[config.mk]
export PLATFORM = asap7
export DESIGN_NAME = alu_reservation_station
export DESIGN_NICKNAME = d
export VERILOG_FILES = /design/src/rtl/alu_reservation_station.sv
export SDC_FILE = /design/constraint.sdc
export NUM_CORES = 1
export LEC_CHECK = 0
export BUFFER_PORTS_ARGS = -buffer_cell BUFx2_ASAP7_75t_R
export CORE_UTILIZATION = 30
export CORNER = WC
export DETAILED_ROUTE_END_ITERATION = 6
export PLACE_DENSITY_LB_ADDON = 0.3
export SYNTH_ARGS = -nofsm -noshare
export SYNTH_HDL_FRONTEND = slang
export SYNTH_SLANG_ARGS = --single-unit
export TNS_END_PERCENT = 1
[constraint.sdc]
# times in ps, capacitances in fF
create_clock -name clk -period 1130 [get_ports clk]
set_clock_uncertainty 20 [all_clocks]
set_input_delay 226 -clock clk [delete_from_list [all_inputs] [get_ports clk]]
set_output_delay 226 -clock clk [all_outputs]
set_load 2 [all_outputs]
[src/rtl/alu_reservation_station.sv]
// ---------------------------------------------------------------------------
// alu_reservation_station
//
// Tomasulo-style reservation station in front of the LC-3b ALU. Holds up to
// DEPTH dispatched operations in a compacting, age-ordered queue (slot 0 is
// the oldest), wakes up missing operands by snooping the CDB, and offers the
// oldest fully-ready entry to the ALU over a valid/ready handshake.
//
// Ports
//   clk, rst                  clock, asynchronous active-high reset
//   flush                     squash every entry at the next edge
//   dispatch_*                incoming operation (valid/ready handshake)
//   cdb_valid/tag/value       result broadcast from the common data bus
//   issue_*                   selected (aluop, a, b, tag) bundle to the ALU
// ---------------------------------------------------------------------------
package lc3b_types;
    typedef enum logic [2:0] {
        alu_add,
        alu_and,
        alu_not,
        alu_pass,
        alu_sll,
        alu_srl,
        alu_sra
    } lc3b_aluop;
endpackage

module alu_reservation_station
    import lc3b_types::*;
#(
    parameter int DEPTH     = 4,
    parameter int TAG_WIDTH = 3
) (
    input  logic                 clk,
    input  logic                 rst,
    input  logic                 flush,
    input  logic                 dispatch_valid,
    output logic                 dispatch_ready,
    input  lc3b_aluop            dispatch_aluop,
    input  logic [TAG_WIDTH-1:0] dispatch_tag,
    input  logic                 dispatch_a_valid,
    input  logic [15:0]          dispatch_a_value,
    input  logic [TAG_WIDTH-1:0] dispatch_a_tag,
    input  logic                 dispatch_b_valid,
    input  logic [15:0]          dispatch_b_value,
    input  logic [TAG_WIDTH-1:0] dispatch_b_tag,
    input  logic                 cdb_valid,
    input  logic [TAG_WIDTH-1:0] cdb_tag,
    input  logic [15:0]          cdb_value,
    output logic                 issue_valid,
    input  logic                 issue_ready,
    output lc3b_aluop            issue_aluop,
    output logic [15:0]          issue_a,
    output logic [15:0]          issue_b,
    output logic [TAG_WIDTH-1:0] issue_tag
);

    localparam int CW = $clog2(DEPTH + 1);
    localparam int IW = $clog2(DEPTH);

    typedef struct packed {
        lc3b_aluop            aluop;
        logic [TAG_WIDTH-1:0] tag;
        logic                 a_valid;
        logic [15:0]          a_value;
        logic [TAG_WIDTH-1:0] a_tag;
        logic                 b_valid;
        logic [15:0]          b_value;
        logic [TAG_WIDTH-1:0] b_tag;
    } entry_t;

    entry_t          entry_q [DEPTH];
    entry_t          entry_d [DEPTH];
    logic [CW-1:0]   count_q;
    logic [CW-1:0]   count_d;
    logic [CW-1:0]   post_count;
    logic [DEPTH-1:0] ready;
    logic [IW-1:0]   sel_idx;
    logic            any_ready;
    logic            fire;
    logic            accept;
    entry_t          disp_entry;
    entry_t          sel_entry;

    // Capture a CDB result into any still-waiting operand with a matching tag.
    // Operands that are already valid are left untouched.
    function automatic entry_t snoop(input entry_t e, input logic cv,
                                     input logic [TAG_WIDTH-1:0] ct,
                                     input logic [15:0] val);
        entry_t r;
        r = e;
        if (cv && !e.a_valid && (e.a_tag == ct)) begin
            r.a_valid = 1'b1;
            r.a_value = val;
        end
        if (cv && !e.b_valid && (e.b_tag == ct)) begin
            r.b_valid = 1'b1;
            r.b_value = val;
        end
        return r;
    endfunction

    // Ready vector, gated by occupancy so stale slots can never be selected.
    for (genvar gi = 0; gi < DEPTH; gi++) begin : gen_ready
        assign ready[gi] = (gi < int'(count_q)) && entry_q[gi].a_valid && entry_q[gi].b_valid;
    end

    // Oldest-ready select: scan from the top so the lowest index wins.
    always_comb begin
        sel_idx   = '0;
        any_ready = 1'b0;
        for (int i = DEPTH - 1; i >= 0; i--) begin
            if (ready[i]) begin
                sel_idx   = IW'(i);
                any_ready = 1'b1;
            end
        end
    end

    assign sel_entry      = entry_q[sel_idx];
    assign issue_valid    = any_ready;
    assign issue_aluop    = any_ready ? sel_entry.aluop   : alu_add;
    assign issue_a        = any_ready ? sel_entry.a_value : 16'h0000;
    assign issue_b        = any_ready ? sel_entry.b_value : 16'h0000;
    assign issue_tag      = any_ready ? sel_entry.tag     : '0;
    assign dispatch_ready = (count_q < CW'(DEPTH));

    // Flush suppresses both handshakes even if they occurred this cycle.
    assign fire       = any_ready && issue_ready && !flush;
    assign accept     = dispatch_valid && dispatch_ready && !flush;
    assign post_count = count_q - CW'(fire);
    assign count_d    = flush ? '0 : (post_count + CW'(accept));

    always_comb begin
        disp_entry.aluop   = dispatch_aluop;
        disp_entry.tag     = dispatch_tag;
        disp_entry.a_valid = dispatch_a_valid;
        disp_entry.a_value = dispatch_a_value;
        disp_entry.a_tag   = dispatch_a_tag;
        disp_entry.b_valid = dispatch_b_valid;
        disp_entry.b_value = dispatch_b_value;
        disp_entry.b_tag   = dispatch_b_tag;
    end

    // Next slot contents: a new dispatch lands at the post-issue count; slots
    // at or above the issued one pull from their upper neighbour; everything
    // occupied is snooped on the way through.
    always_comb begin
        int src;
        src = 0;
        for (int i = 0; i < DEPTH; i++) begin
            entry_d[i] = '0;
            src        = (i + 1 < DEPTH) ? i + 1 : i;
            if (flush) begin
                entry_d[i] = '0;
            end else if (accept && (CW'(i) == post_count)) begin
                entry_d[i] = snoop(disp_entry, cdb_valid, cdb_tag, cdb_value);
            end else if (fire && (i >= int'(sel_idx))) begin
                if ((i + 1 < DEPTH) && (i + 1 < int'(count_q))) begin
                    entry_d[i] = snoop(entry_q[src], cdb_valid, cdb_tag, cdb_value);
                end
            end else if (i < int'(count_q)) begin
                entry_d[i] = snoop(entry_q[i], cdb_valid, cdb_tag, cdb_value);
            end
        end
    end

    always_ff @(posedge clk or posedge rst) begin
        if (rst) begin
            count_q <= '0;
            for (int i = 0; i < DEPTH; i++) begin
                entry_q[i] <= '0;
            end
        end else begin
            count_q <= count_d;
            for (int i = 0; i < DEPTH; i++) begin
                entry_q[i] <= entry_d[i];
            end
        end
    end

endmodule
## After elaboration in Yosys (flattened, before gate mapping)

Cells that the tools add are included.

| storage, ports and cells | value |
|---|---|
| register bits | 187 |
| word-level logic and storage cells | 154 |
| bits of input ports | 71 |
| output and inout port bits | 40 |

| cells by class | value |
|---|---|
| muxes and demuxes | 42 |
| equal/unequal tests | 16 |
| bitwise gates (word level) | 1 |
| reduce and logical (&&, ||, !) cells | 51 |
| add/sub/neg operators | 2 |
| $lt $le $gt $ge | 9 |

Operator list:

| operator | count |
|---|---|
| 46-bit two-way mux | 18 |
| 17-bit two-way mux | 10 |
| 46-bit binary-select mux with 2-bit select | 1 |
| 1-bit logical AND | 39 |
| 16-bit two-way mux | 2 |
| 3-bit == test | 10 |
| 1-bit logical NOT | 11 |
| 5-bit by 2-bit != test with 1-bit output, second input constant | 2 |
| 3-bit two-way mux | 3 |
| 2-bit two-way mux | 4 |
| 2-bit by 3-bit == test with 1-bit output, first input constant | 2 |
| 1-bit by 3-bit less-than comparator with 1-bit output, first input constant | 2 |
| 2-bit by 3-bit less-than comparator with 1-bit output, first input constant | 2 |
| 1-bit by 2-bit greater-or-equal comparator with 1-bit output, first input constant | 2 |
| 1-bit two-way mux | 4 |
| 4-bit by 2-bit != test with 1-bit output, second input constant | 1 |
| 3-bit by 1-bit adder with 3-bit output | 1 |
| 1-bit by 3-bit == test with 1-bit output, first input constant | 1 |
| 3-bit greater-or-equal comparator, second input constant | 1 |
| 3-bit logical NOT | 1 |
| 3-bit less-than comparator, second input constant | 1 |
| 2-bit NOT with 3-bit output | 1 |
| 3-bit by 1-bit subtractor with 3-bit output | 1 |
| 2-bit greater-or-equal comparator, first input constant | 1 |

## Depth between registers and ports, before layout

Gate-level depths: netlist of run 1.

| logic depth | value |
|---|---|
| depth after elaboration | 14 |
| mapped depth | 10 |
| mapped depth without buffers | 5 |

## Worst setup path before layout of run 1

Ideal clock, no wire load.

| timing | value |
|---|---|
| path kind | flip-flop to output port |
| start | register count_q[2] |
| end | output port issue_a[0] |
| setup slack | 414.4 ps |
| arrival | 469.6 ps |
| cell stages (with the launch flop) | 11 |
| path buffers | 5 |
| cells stage by stage | DFFASRHQNx1 > BUFx6f > OAI21x1 > BUFx3 > AO21x1 > BUFx3 > NAND2x1 > BUFx6f > BUFx4f > OA211x2 > OA21x2 |

| on the way | value |
|---|---|
| longest elaborated chain between the ends | 12 |

Ends and longest elaborated chain:

| element | line | source |
|---|---|---|
| start, declared | 74 | `logic [CW-1:0] count_q;` |
| start signal, assigned | 175 | `count_q <= count_d;` |
| 2-bit by 3-bit less-than comparator with 1-bit output | 105 | `assign ready[gi] = (gi < int'(count_q)) && entry_q[gi].a_valid && entry_q[gi].b_valid;` |
| 1-bit logical AND (2 in a row) | 105 |  |
| 2-bit two-way mux (4 in a row) | 113 | `if (ready[i]) begin` |
| 2-bit NOT with 3-bit output (not written as such) | 120 | `assign sel_entry = entry_q[sel_idx];` |
| 46-bit binary-select mux with 2-bit select | 120 |  |
| 46-bit two-way mux (not written as such) (2 in a row) | 120 |  |
| 16-bit two-way mux * | 123 | `assign issue_a = any_ready ? sel_entry.a_value : 16'h0000;` |
| end, declared | 53 | `output logic [15:0] issue_a,` |

Mark *: on every way between the ends. The rest lies on a longest branch, timed or not. The select of a mux whose other input is x is not followed.

## Worst setup path after layout of run 1

| timing | value |
|---|---|
| start | register count_q[2] |
| end | output port issue_a[5] |

The elaborated chain is that of the path after synthesis.

==> results of run 1 <==
-- through the flow --
stage	hold slack, ps	power (mW)	std cells	setup slack, ps
after floorplan	92.3	0.160	2001	414
after global placement	94.5	0.171	2167	176
after detailed placement	95.8	0.171	2167	172
after CTS	96.0	0.341	2199	35.1
after global routing	98.2	0.350	2199	11.7
final	96.6	0.341	2199	31.0
-- state kept, by name, summed over array words and instances (netlist names) --
register  flops
entry_q     184
count_q       3
-- worst max-delay path, cell delays in order, from the launching register on --
cell	delay (ps)
DFFASRHQNx1_ASAP7_75t_R	185
NAND3x1_ASAP7_75t_R	85
AOI21x1_ASAP7_75t_R	33
BUFx3_ASAP7_75t_R	108
NAND2x1_ASAP7_75t_R	133
BUFx2_ASAP7_75t_R	94
OA21x2_ASAP7_75t_R	51
BUFx2_ASAP7_75t_R	33
-- kinds of logic after synthesis --
group           after synthesis
simple gates                402
other cells                   1
buf+inv                     430
flops                       187
xor+xnor                     42
compound gates              753
-- cell usage after synthesis (all sizes together) --
master	count	area (sq um)
BUF	262	22.6
DFFASRHQN	187	70.9
NAND2	181	16.8
INV	168	7.36
OA211	122	14.2
AO21	112	9.80
AOI221	97	19.8
AO32	80	9.33
AND3	67	5.86
OA31	64	14.0
AOI21	62	7.23
OA21	57	5.82
OAI21	47	5.48
AOI211	45	7.87
OR2	39	3.41
AND5	36	4.90
NOR2	34	2.97
AO211	30	7.00
XNOR2	24	3.89
AO221	22	3.21
XOR2	18	2.89
OR3	17	1.49
AO222	12	2.10
AND2	11	1.02
OR5	8	0.933
AND4	3	0.321
NAND3	3	0.481
OR4	2	0.204
AO22	1	0.131
NOR3	1	0.292
OA22	1	0.146
OA33	1	0.146
TIEHI	1	0.0437
-- where the power goes --
group / internal (mW) / total, mW / switching (mW) / leakage [nW]
registers: 0.0942 / 0.0986 / 0.00406 / 346
logic: 0.0237 / 0.0719 / 0.0459 / 2270
clock network: 0.103 / 0.170 / 0.0674 / 156
total: 0.220 / 0.341 / 0.117 / 2780
-- path summary, 6_finish.rpt --
kind	endpoint	depth (start not counted)	startpoint
max in group asynchronous	entry_q[37]$_DFF_PP0_	3	rst
min	entry_q[180]$_DFFE_PP0P_	2	entry_q[180]$_DFFE_PP0P_
min reg2reg	entry_q[180]$_DFFE_PP0P_	2	entry_q[180]$_DFFE_PP0P_
max	issue_a[5]	7	count_q[2]$_DFF_PP0_
min in group asynchronous	entry_q[171]$_DFFE_PP0P_	2	rst
max reg2reg	entry_q[161]$_DFFE_PP0P_	8	count_q[2]$_DFF_PP0_
-- final cells by class --
class                           count  area (sq um)  area share, %
Timing Repair Buffer              160          12.5           4.70
Clock inverter                      6         0.539          0.203
Multi-Input combinational cell   1197           152           57.1
Sequential cell                   187          70.9           26.6
Tap cell                          268          7.81           2.94
Tie cell                          187          8.18           3.07
Clock buffer                       26          6.85           2.58
Inverter                          168          7.46           2.81
-- routing by layer --
metal / part of all wire [%] / global-route usage, %
M2: 37 / 23.8
M3: 48 / 20.7
M4: 12 / 3.04
M5: 2.6 / 2.24
M6: 0 / 0
M7: 0 / 0
-- cells in the final DEF, fill, tap and decap left out, types with 30 or more instances in the layout --
cell type | Yosys | layout
AND3x1_ASAP7_75t_R | 67 | 67
AND5x1_ASAP7_75t_R | 32 | 32
AO211x2_ASAP7_75t_R | 30 | 30
AO21x1_ASAP7_75t_R | 112 | 106
AO32x1_ASAP7_75t_R | 80 | 80
AOI211x1_ASAP7_75t_R | 45 | 45
AOI21x1_ASAP7_75t_R | 62 | 62
AOI221x1_ASAP7_75t_R | 97 | 97
BUFx2_ASAP7_75t_R | 185 | 136
DFFASRHQNx1_ASAP7_75t_R | 187 | 187
INVx1_ASAP7_75t_R | 167 | 166
NAND2x1_ASAP7_75t_R | 164 | 164
NOR2x1_ASAP7_75t_R | 34 | 34
OA211x2_ASAP7_75t_R | 122 | 122
OA21x2_ASAP7_75t_R | 57 | 57
OA31x2_ASAP7_75t_R | 64 | 64
OAI21x1_ASAP7_75t_R | 47 | 47
OR2x2_ASAP7_75t_R | 39 | 39
TIEHIx1_ASAP7_75t_R | 1 | 187
==> summary by stage, run 1 <==
Status
The flow ran to the end, and the final reports show no timing, DRC or antenna violations.

Synthesis
After synthesis, the largest family of logic cells by area is compound AO/OA/AOI/OAI gates. The synthesized netlist devotes 42.1% of its cell area to compound gates. The synthesized-area fraction occupied by and/or/nand/nor cells is 15.3%.

For this run, the number of Yosys warnings is 1. The xor and xnor fraction of the mapped netlist area is 2.68%. A synthesized cell averages 0.139 sq um. After technology mapping, the gate count stands at 1815. The sequential share of the synthesized area is 28.1%. In this run, distinct cell masters in the synthesized netlist total 43. After synthesis the netlist holds a flip-flop and latch count of 187. After synthesis the cells add up to 253 sq um. The adder and majority cell fraction of the synthesized area is 0%.

Routing
The detailed-routing iteration count for the pre-antenna-repair pass is 4. Wire segments on M4 add up to 1020 microns in the final route. Summed over all layers, the routed wires come to 8390 microns. The M3 routed wirelength is 4060 microns. The count of antenna-violating nets left after detailed routing is 0. The final route contains 20700 vias.

After detailed routing, the average wire length per cell comes to 3.81 microns. For this run, design rule violations remaining after detail routing come to 0. The number of DRC violations after detailed-routing iteration 0 is 519. The sum of routed wire segments on M2 is 3090 microns. The routed via count divided by cell count is 9.41.

Floorplanning
For this design the top-level I/O count stands at 111. For this configuration, the core starts out at a cell density of 30.2%. The placeable core area is 836 sq um. The horizontal die dimension is 31.0 microns. The die outline area is 962 sq um.

The number of cell rows is 107. The die is 31.0 microns tall.

Hold path
In this run the worst hold path is classified as register to register.

Setup path
The startpoint type of the worst setup path is a register. The worst setup path is of the register to primary output kind. Of all nets on the critical path, the largest fanout is 49. The register-to-register path setup slack is 199 ps. The type of destination of the critical path is a primary output. The critical path arrival is 853 ps.

The data required time at the worst endpoint is 884 ps.

Finish
The fraction of layout cells with a size suffix above 1 is 31.0%. The total inserted antenna cells is 0. Once layout is done, the placed cells without fillers occupy 266 sq um. The layout-stage area growth over the synthesis result is 5.31%. The final net count is 1989. The final standard cell utilization of the core is 31.8%.

The number of fill cells is 3766.

Clock network
For this design, the sink count on the clock tree is 187. The number of levels in the clock H-tree is 4. In this run, post-CTS hold repair placed 0 buffers.

The clock transition time at the flip-flop clock pins of the worst setup and hold paths is 22 ps. The number of gates resized after CTS is 0. The CTS tree is built.

The worst-skew pair later-pin latency is 121 ps. The maximum clock insertion buffer count is 2. Clock tree synthesis inserted a total of 17 buffers. In this run the post-CTS setup repair buffer count came out at 0. Clock tree synthesis selected as its root buffer the cell BUFx8_ASAP7_75t_R.

Placement
Detailed placement finished with a half-perimeter wire length of 5210 microns. Buffers placed on the I/O ports in this run total 110. The global placer's final weighted congestion is 0.575. The placed instances occupy a cell area of 259 sq um.

Timing
At the pin with the least slew margin, the transition time is 297 ps. The worst path in the final design needs a cycle of 1099 ps, including I/O delays and setup. For the final routed database, the setup TNS stands at 0 ps. The headroom to the max-slew limit is 7.09%.

Of the available clock period, the critical path in the final layout requires 97.3%. The number of max-slew violations in the final report is 0. Setup repair after global routing left no endpoint under its margin. The fmax is 910 MHz. Setup violations remaining at the end of the flow were counted as 0. The hold violation count in the final report is 0.

Global routing
The aggregate global routing overflow is 0. The number of global-route vias before repair was 17800. The largest net degree at the start of global routing is 80. Global routing used 10.2% of the available tracks across all layers. The first-pass GRT wire length is 11800 microns.

Job
The reported max-cap violation count is 0.

Pwr
The total power divided by cell area is 1280 nW/um^2. VDD sags by at most 0.00106 V. The leakage component of the power is 2780 nW.
Power figures use the tool's default switching activity.
==> inputs of run 2 (changes only) <==
--- a/config.mk
+++ b/config.mk
@@ -9,8 +9,9 @@
 export CORE_UTILIZATION = 30
 export CORNER = WC
 export DETAILED_ROUTE_END_ITERATION = 6
+export GPL_TIMING_DRIVEN = 0
 export PLACE_DENSITY_LB_ADDON = 0.3
 export SYNTH_ARGS = -nofsm -noshare
 export SYNTH_HDL_FRONTEND = slang
 export SYNTH_SLANG_ARGS = --single-unit
-export TNS_END_PERCENT = 1
+export TNS_END_PERCENT = 50
==> summary by stage, run 2 (synthesized netlist as in run 1, its figures left out) <==
Floorplanning
The die extent in y is 31.0 microns (unchanged). The number of cell rows was 107 (unchanged). The effective utilization at floorplan was 30.2% (unchanged). The total I/O pin count is 111 (unchanged). The placeable core area came to 836 sq um (unchanged). The die outline area is 962 sq um (unchanged). The horizontal die dimension is 31.0 microns (unchanged).

Finish
The number of fill cells is 3928 (was 3766). The flip-flop count of the largest register after layout is 184 (unchanged). The leading cell type in the layout, fill and taps excluded is BUFx2_ASAP7_75t_R. The top register by number of flip-flops is entry_q (unchanged).

Registers with the highest flip-flop counts: entry_q: 184 flops, count_q: 3 flops (unchanged). The final net count came to 2186 (was 1989). The final instance area came to 284 sq um (was 266 sq um). The total inserted antenna cells is 0 (unchanged). Commonest cells after routing, fill and taps aside: BUFx2_ASAP7_75t_R (277), DFFASRHQNx1_ASAP7_75t_R (187), TIEHIx1_ASAP7_75t_R (187), INVx1_ASAP7_75t_R (166), NAND2x1_ASAP7_75t_R (164) (was DFFASRHQNx1_ASAP7_75t_R (187), TIEHIx1_ASAP7_75t_R (187), INVx1_ASAP7_75t_R (166), NAND2x1_ASAP7_75t_R (164), BUFx2_ASAP7_75t_R (136)).

The layout-stage area growth over the synthesis result is 12.5% (was 5.31%). The fraction of layout cells with a size suffix above 1 was 37.1% (was 31.0%).

Setup path
The maximum single-stage delay on the critical path came to 111 ps (was 185 ps). The sum of buffers and inverters on the critical path is 6 (was 3). The number of cells on the worst reg-to-reg path is 8 (unchanged). The critical path class is register to primary output (unchanged). The master of the slowest instance on the critical path is DFFASRHQNx1_ASAP7_75t_R (unchanged). The gate family responsible for the most delay along the worst path is buffers and inverters (unchanged). The maximum fanout along the worst path is 10 (was 49). The endpoint of the most critical register-to-register path is entry_q[38]$_DFF_PP0_ (was entry_q[161]$_DFFE_PP0P_). The register-to-register path setup slack is 500 ps (was 199 ps).

The critical path arrival was 711 ps (was 853 ps). The data required time at the worst endpoint is 884 ps (about the same). The type of destination of the critical path is a primary output (unchanged). Cells traversed along the worst timing path: BUFx6f -> OAI21x1 -> BUFx3 -> AO21x1 -> BUFx3 -> NAND2x1 -> BUFx6f -> BUFx4f -> OA211x2 -> OA21x2 -> BUFx2 (was NAND3x1 -> AOI21x1 -> BUFx3 -> NAND2x1 -> BUFx2 -> OA21x2 -> BUFx2). The beginning of the critical path is count_q[2]$_DFF_PP0_ (unchanged). The critical register-to-register path startpoint is count_q[2]$_DFF_PP0_ (unchanged).

The startpoint type of the worst setup path is a register (unchanged).

Placement
The global placer's final weighted congestion is 0.637 (was 0.575). The total placed instance area came to 277 sq um (was 259 sq um). The count of input and output buffers is 91 (was 110).

The total half-perimeter wirelength after legalization and detailed placement is 7040 microns (was 5210 microns).

Clock network
The CTS tree is built (unchanged). The worst-skew pair later-pin latency was 126 ps (was 121 ps). The number of clock buffers inserted by TritonCTS is 17 (unchanged). The CTS sink count is 187 (unchanged).

The root buffer cell is BUFx8_ASAP7_75t_R (unchanged). The maximum clock insertion buffer count was 2 (unchanged). The count of hold-fix buffers inserted at cts came to 0 (unchanged). The clock transition time at the flip-flop clock pins of the worst setup and hold paths is 23 ps (was 22 ps). The number of gates resized after CTS came to 0 (unchanged). The number of levels in the clock H-tree came to 4 (unchanged). The number of setup buffers added after CTS is 0 (unchanged).

Timing
The fmax is 1050 MHz (was 910 MHz). The share of the cycle needed by the critical path after routing was 84.7% (was 97.3%). The number of max-slew violations in the final report is 0 (unchanged). The headroom to the max-slew limit came to 28.8% (was 7.09%). Setup repair after global routing missed its margin: false (unchanged). The final-report setup violation count is 0 (unchanged).

The transition time of the tightest slew-check pin is 228 ps (was 297 ps). The setup total negative slack is 0 ps (unchanged). The hold violation count in the final report came to 0 (unchanged). The clock period minus worst slack is 957 ps (was 1099 ps).

Global routing
The number of global-route vias before repair is 18900 (was 17800). The M3 global-route usage is 23.2% (was 20.7%). The fraction of M2 tracks used by global routing came to 25.7% (was 23.8%). The largest net degree at the start of global routing is 52 (was 80). The layer with the highest usage is M2 (unchanged). The total routing resource utilization after global routing came to 11.6% (was 10.2%). The M4 track demand over resource was 4.86% (was 3.04%). The first-pass GRT wire length came to 13000 microns (was 11800 microns). The aggregate global routing overflow is 0 (unchanged).

Pwr
The total power divided by cell area was 1210 nW/um^2 (was 1280 nW/um^2). The highest ir drop seen on vdd was 0.00125 V (was 0.00106 V). The leakage component of the power was 3240 nW (was 2780 nW).

Routing
The total routed wirelength is 9550 microns (was 8390 microns). The detailed-routing iteration count for the pre-antenna-repair pass is 4 (unchanged). The routed via count was 22100 (was 20700). The total DRC errors in the routed layout is 0 (unchanged). The count of antenna-violating nets left after detailed routing is 0 (unchanged).

The routed via count divided by cell count is 9.21 (was 9.41). The number of DRC violations after detailed-routing iteration 0 is 479 (was 519). The routed length per placed instance is 3.99 microns (was 3.81 microns).

Job
The reported max-cap violation count was 0 (unchanged).

Status
Result of the run: finished clean (unchanged).

Hold path
The path category of the worst min-delay check is primary input to asynchronous set/reset pin (was register to register).
==> run 2: cell types whose count changed in the layout (fill, tap and decap cells not counted), moves of 4 or more <==
cell and change:
BUFx6f_ASAP7_75t_R +9, AO21x1_ASAP7_75t_R +6, BUFx12f_ASAP7_75t_R +6, BUFx10_ASAP7_75t_R -4, BUFx4f_ASAP7_75t_R +14, AO21x2_ASAP7_75t_R -6
BUFx2_ASAP7_75t_R +141, BUFx3_ASAP7_75t_R +24
==> run 2: worst max-delay path by stage <==
| stage | to | slack [ps] | cells after the start |
|---|---|---|---|
| floorplan | issue_a[0] | 414 | 10 |
| global placement | entry_q[154]$_DFFE_PP0P_ | 221 | 2 |
| detailed placement | issue_a[1] | 310 | 11 |
| CTS | issue_a[1] | 174 | 11 |
| global route | issue_a[1] | 149 | 11 |
| finish | issue_a[1] | 173 | 11 |
==> run 2: metrics by stage <==
| stage | std cells | total power, mW | hold slack [ps] | worst slack, ps | utilization [%] |
|---|---|---|---|---|---|
| 3_5_place_dp | 2364 | 0.180 | 96.0 | 310 | 33.1 |
| 4_1_cts | 2395 | 0.343 | 94.0 | 174 | 34.0 |
| 3_3_place_gp | 2360 | 0.178 | 95.2 | 221 | 32.9 |
| 2_1_floorplan | 2001 | 0.160 | 92.3 | 414 | - |
| 5_1_grt | 2395 | 0.352 | 91.0 | 149 | 34.0 |
| 6_report | 2395 | 0.344 | 96.3 | 173 | 34.0 |
==> run 2: final cells by class <==
cell class              count  area (sq um)  share of cell area [%]
clock buffers              21          5.96                    2.10
flip-flops and latches    187          70.9                    24.9
inverters                 168          7.44                    2.62
multi-input cells        1197           152                    53.4
plain buffers             262          22.6                    7.96
well taps                 268          7.81                    2.75
tie cells                 187          8.18                    2.88
clock inverters            10          1.22                   0.431
repair buffers             95          8.27                    2.91
==> run 2: worst register-to-register path: cells and delay by family (launching register included) <==
family	cells	stage delay, ps
buffers and inverters	3	148
DFF	1	105
and+or+nand+nor	2	129
AOI/OAI and AO/OA	3	198
==> run 2: routing by layer <==
metal | part of all wire [%] | vias to the layer above | routed length (microns)
M1 | - | 7114 | -
M2 | 35 | 12500 | 3320
M3 | 48 | 2183 | 4550
M4 | 14 | 288 | 1350
M5 | 3.3 | 12 | 318
M6 | 0.021 | 4 | 2
M7 | 0.052 | - | 5
==> run 2: power by group <==
part | total, mW | internal [mW] | switching [mW]
logic | 0.0813 | 0.0291 | 0.0495
clock network | 0.164 | 0.0928 | 0.0711
registers | 0.0982 | 0.0941 | 0.00374
==> inputs of run 3 (changes only) <==
==> constraint.sdc (replaced) <==
# times in ps, capacitances in fF
create_clock -name clk -period 790 [get_ports clk]
set_clock_uncertainty 20 [all_clocks]
set_input_delay 158 -clock clk [delete_from_list [all_inputs] [get_ports clk]]
set_output_delay 158 -clock clk [all_outputs]
set_load 2 [all_outputs]
==> summary by stage, run 3 (synthesized netlist as in run 1, its figures left out) <==
Global routing
The largest net degree at the start of global routing was 52 (unchanged). The total routing resource utilization after global routing came to 11.6% (about the same). The number of global-route vias before repair was 19000 (was 18900). The aggregate global routing overflow was 0 (unchanged). The first-pass GRT wire length came to 13100 microns (was 13000 microns).

Timing
The clock period minus worst slack is 792 ps. The minimum hold slack is 29.3 ps (was 96.3 ps). The setup slack of the critical path after layout is -2.44 ps (was 173 ps). The fmax is 1260 MHz. The share of the cycle needed by the critical path after routing is 100%.

The number of max-slew violations in the final report is 0 (unchanged). The final-report setup violation count is 7 (was 0). The transition time of the tightest slew-check pin came to 231 ps (was 228 ps). The headroom to the max-slew limit is 28.0% (was 28.8%).

The hold violation count in the final report is 0 (unchanged). Setup repair after global routing missed its margin: true (was false).

Setup path
The startpoint type of the worst setup path is a register (unchanged). The master of the slowest instance on the critical path is DFFASRHQNx1_ASAP7_75t_R (unchanged). Cells traversed along the worst timing path: BUFx6f -> AOI211x1 -> AOI21x1 -> BUFx2 -> NAND2x2 -> BUFx12f -> BUFx12f -> OA211x2 -> OA21x2 -> BUFx6f (was BUFx6f -> OAI21x1 -> BUFx3 -> AO21x1 -> BUFx3 -> NAND2x1 -> BUFx6f -> BUFx4f -> OA211x2 -> OA21x2 -> BUFx2). The type of destination of the critical path is a primary output (unchanged). The critical path arrival was 614 ps (was 711 ps). The data required time at the worst endpoint is 612 ps (was 884 ps). The maximum fanout along the worst path is 8 (was 10). The maximum single-stage delay on the critical path came to 94 ps (was 111 ps).

The critical path class is register to primary output (unchanged).

Clock network
The number of levels in the clock H-tree is 4 (unchanged). The root buffer cell is BUFx8_ASAP7_75t_R (unchanged). The CTS tree is built (unchanged). The count of hold-fix buffers inserted at cts is 0 (unchanged). The CTS sink count is 187 (unchanged).

The worst-skew pair later-pin latency came to 124 ps (was 126 ps). The clock transition time at the flip-flop clock pins of the worst setup and hold paths is 23 ps (about the same). The number of clock buffers inserted by TritonCTS was 17 (unchanged). The maximum clock insertion buffer count is 2 (unchanged).

Finish
The layout-stage area growth over the synthesis result is 14.8% (was 12.5%). The non-filler instance count after layout came to 2413 (was 2395). The fraction of layout cells with a size suffix above 1 is 37.8% (was 37.1%).

Commonest cells after routing, fill and taps aside: BUFx2_ASAP7_75t_R (235), DFFASRHQNx1_ASAP7_75t_R (187), TIEHIx1_ASAP7_75t_R (187), INVx1_ASAP7_75t_R (166), NAND2x1_ASAP7_75t_R (162) (was BUFx2_ASAP7_75t_R (277), DFFASRHQNx1_ASAP7_75t_R (187), TIEHIx1_ASAP7_75t_R (187), INVx1_ASAP7_75t_R (166), NAND2x1_ASAP7_75t_R (164)). The total inserted antenna cells is 0 (unchanged). The flip-flop count of the largest register after layout was 184 (unchanged). The top register by number of flip-flops is entry_q (unchanged). Registers with the highest flip-flop counts: entry_q: 184 flops, count_q: 3 flops (unchanged). The number of fill cells came to 3918 (was 3928). The final net count is 2204 (was 2186). The leading cell type in the layout, fill and taps excluded is BUFx2_ASAP7_75t_R (unchanged).

Pwr
The leakage component of the power is 3510 nW (was 3240 nW). The total power divided by cell area is 1690 nW/um^2 (was 1210 nW/um^2). The power after layout is 491 uW (was 344 uW). The highest ir drop seen on vdd was 0.00178 V (was 0.00125 V).

Floorplanning
The die extent in y came to 31.0 microns (unchanged). The total I/O pin count is 111 (unchanged). The placeable core area came to 836 sq um (unchanged). The die outline area is 962 sq um (unchanged). The horizontal die dimension was 31.0 microns (unchanged). The number of cell rows came to 107 (unchanged).

The effective utilization at floorplan is 30.2% (unchanged).

Routing
The total routed wirelength is 9610 microns (was 9550 microns). The total DRC errors in the routed layout is 0 (unchanged). The count of antenna-violating nets left after detailed routing is 0 (unchanged). The routed via count divided by cell count is 9.20 (was 9.21). The routed via count was 22200 (was 22100).

The routed length per placed instance came to 3.98 microns (was 3.99 microns). The number of DRC violations after detailed-routing iteration 0 is 523 (was 479). The detailed-routing iteration count for the pre-antenna-repair pass is 5 (was 4).

Placement
The post-placement worst setup slack came to 37.7 ps (was 310 ps). The number of cells in the design after placement came to 2364 (unchanged). The count of input and output buffers is 91 (unchanged).

The total half-perimeter wirelength after legalization and detailed placement is 7040 microns (unchanged). The global placer's final weighted congestion is 0.637 (unchanged).

Status
Result of the run: complete, but fails checks (was finished clean). The checks that failed: negative setup slack.

Hold path
The path category of the worst min-delay check was primary input to asynchronous set/reset pin (unchanged).

Job
The reported max-cap violation count is 0 (unchanged).
[run 3: changes by cell type in the layout (fill, tap and decap cells not counted), sizes merged]
cell and delta:
BUF +18
[run 3: layer usage]
metal,wire length (microns),GRT usage [%],vias up
M6,9,0,4
M2,3430,26.1,12700
M7,5,0.0519,-
M3,4580,23.3,2116
M4,1280,4.65,265
M1,-,-,7149
M5,310,2.78,17
[run 3: what timing repair did]
action	4_1_cts	5_1_grt
setup buffers	15	3
gates resized for setup	61	67
pin swaps	2	51
endpoints found under the setup margin	39	38
cloned	1	0
[run 3: path summary, 6_finish.rpt]
check,startpoint,endpoint,slack (ps),cells after the start
hold / removal,rst,entry_q[167]$_DFFE_PP0P_,29,2
setup / recovery,count_q[2]$_DFF_PP0_,issue_a[1],-2,10
min in group clk,dispatch_tag[1],entry_q[179]$_DFFE_PP0P_,59,2
max in group asynchronous,rst,entry_q[17]$_DFF_PP0_,538,4
hold reg to reg,entry_q[183]$_DFFE_PP0P_,entry_q[183]$_DFFE_PP0P_,97,2
setup reg to reg,count_q[2]$_DFF_PP0_,entry_q[83]$_DFF_PP0_,140,10
[run 3: cell type report]
class	count	area, sq um	area share, %
Tap cell	268	7.81	2.69
Buffer	261	24.1	8.31
Clock inverter	10	1.22	0.422
Clock buffer	21	5.96	2.06
Timing Repair Buffer	114	12.4	4.29
Inverter	168	7.44	2.56
Multi-Input combinational cell	1197	152	52.4
Tie cell	187	8.18	2.82
Sequential cell	187	70.9	24.4
[run 3: power breakdown]
part | internal [mW] | leakage, nW | switching [mW]
Combinational | 0.0421 | 3020 | 0.0711
Clock | 0.133 | 146 | 0.102
Sequential | 0.135 | 346 | 0.00539
[run 3: per-stage QoR]
step,instance area [sq um],setup TNS (ps),util [%]
after detailed placement,277,0,33.1
after global routing,290,-398,34.7
final,290,-10.4,34.7
after floorplan,261,0,-
after global placement,275,-6946,32.9
after CTS,287,-1.11,34.4
[run 3: critical path, delay by kind of cell (launching register included)]
kind / cells / cell delay, ps
buf+inv: 5 / 188
compound gates: 4 / 177
flops: 1 / 94
simple gates: 1 / 23
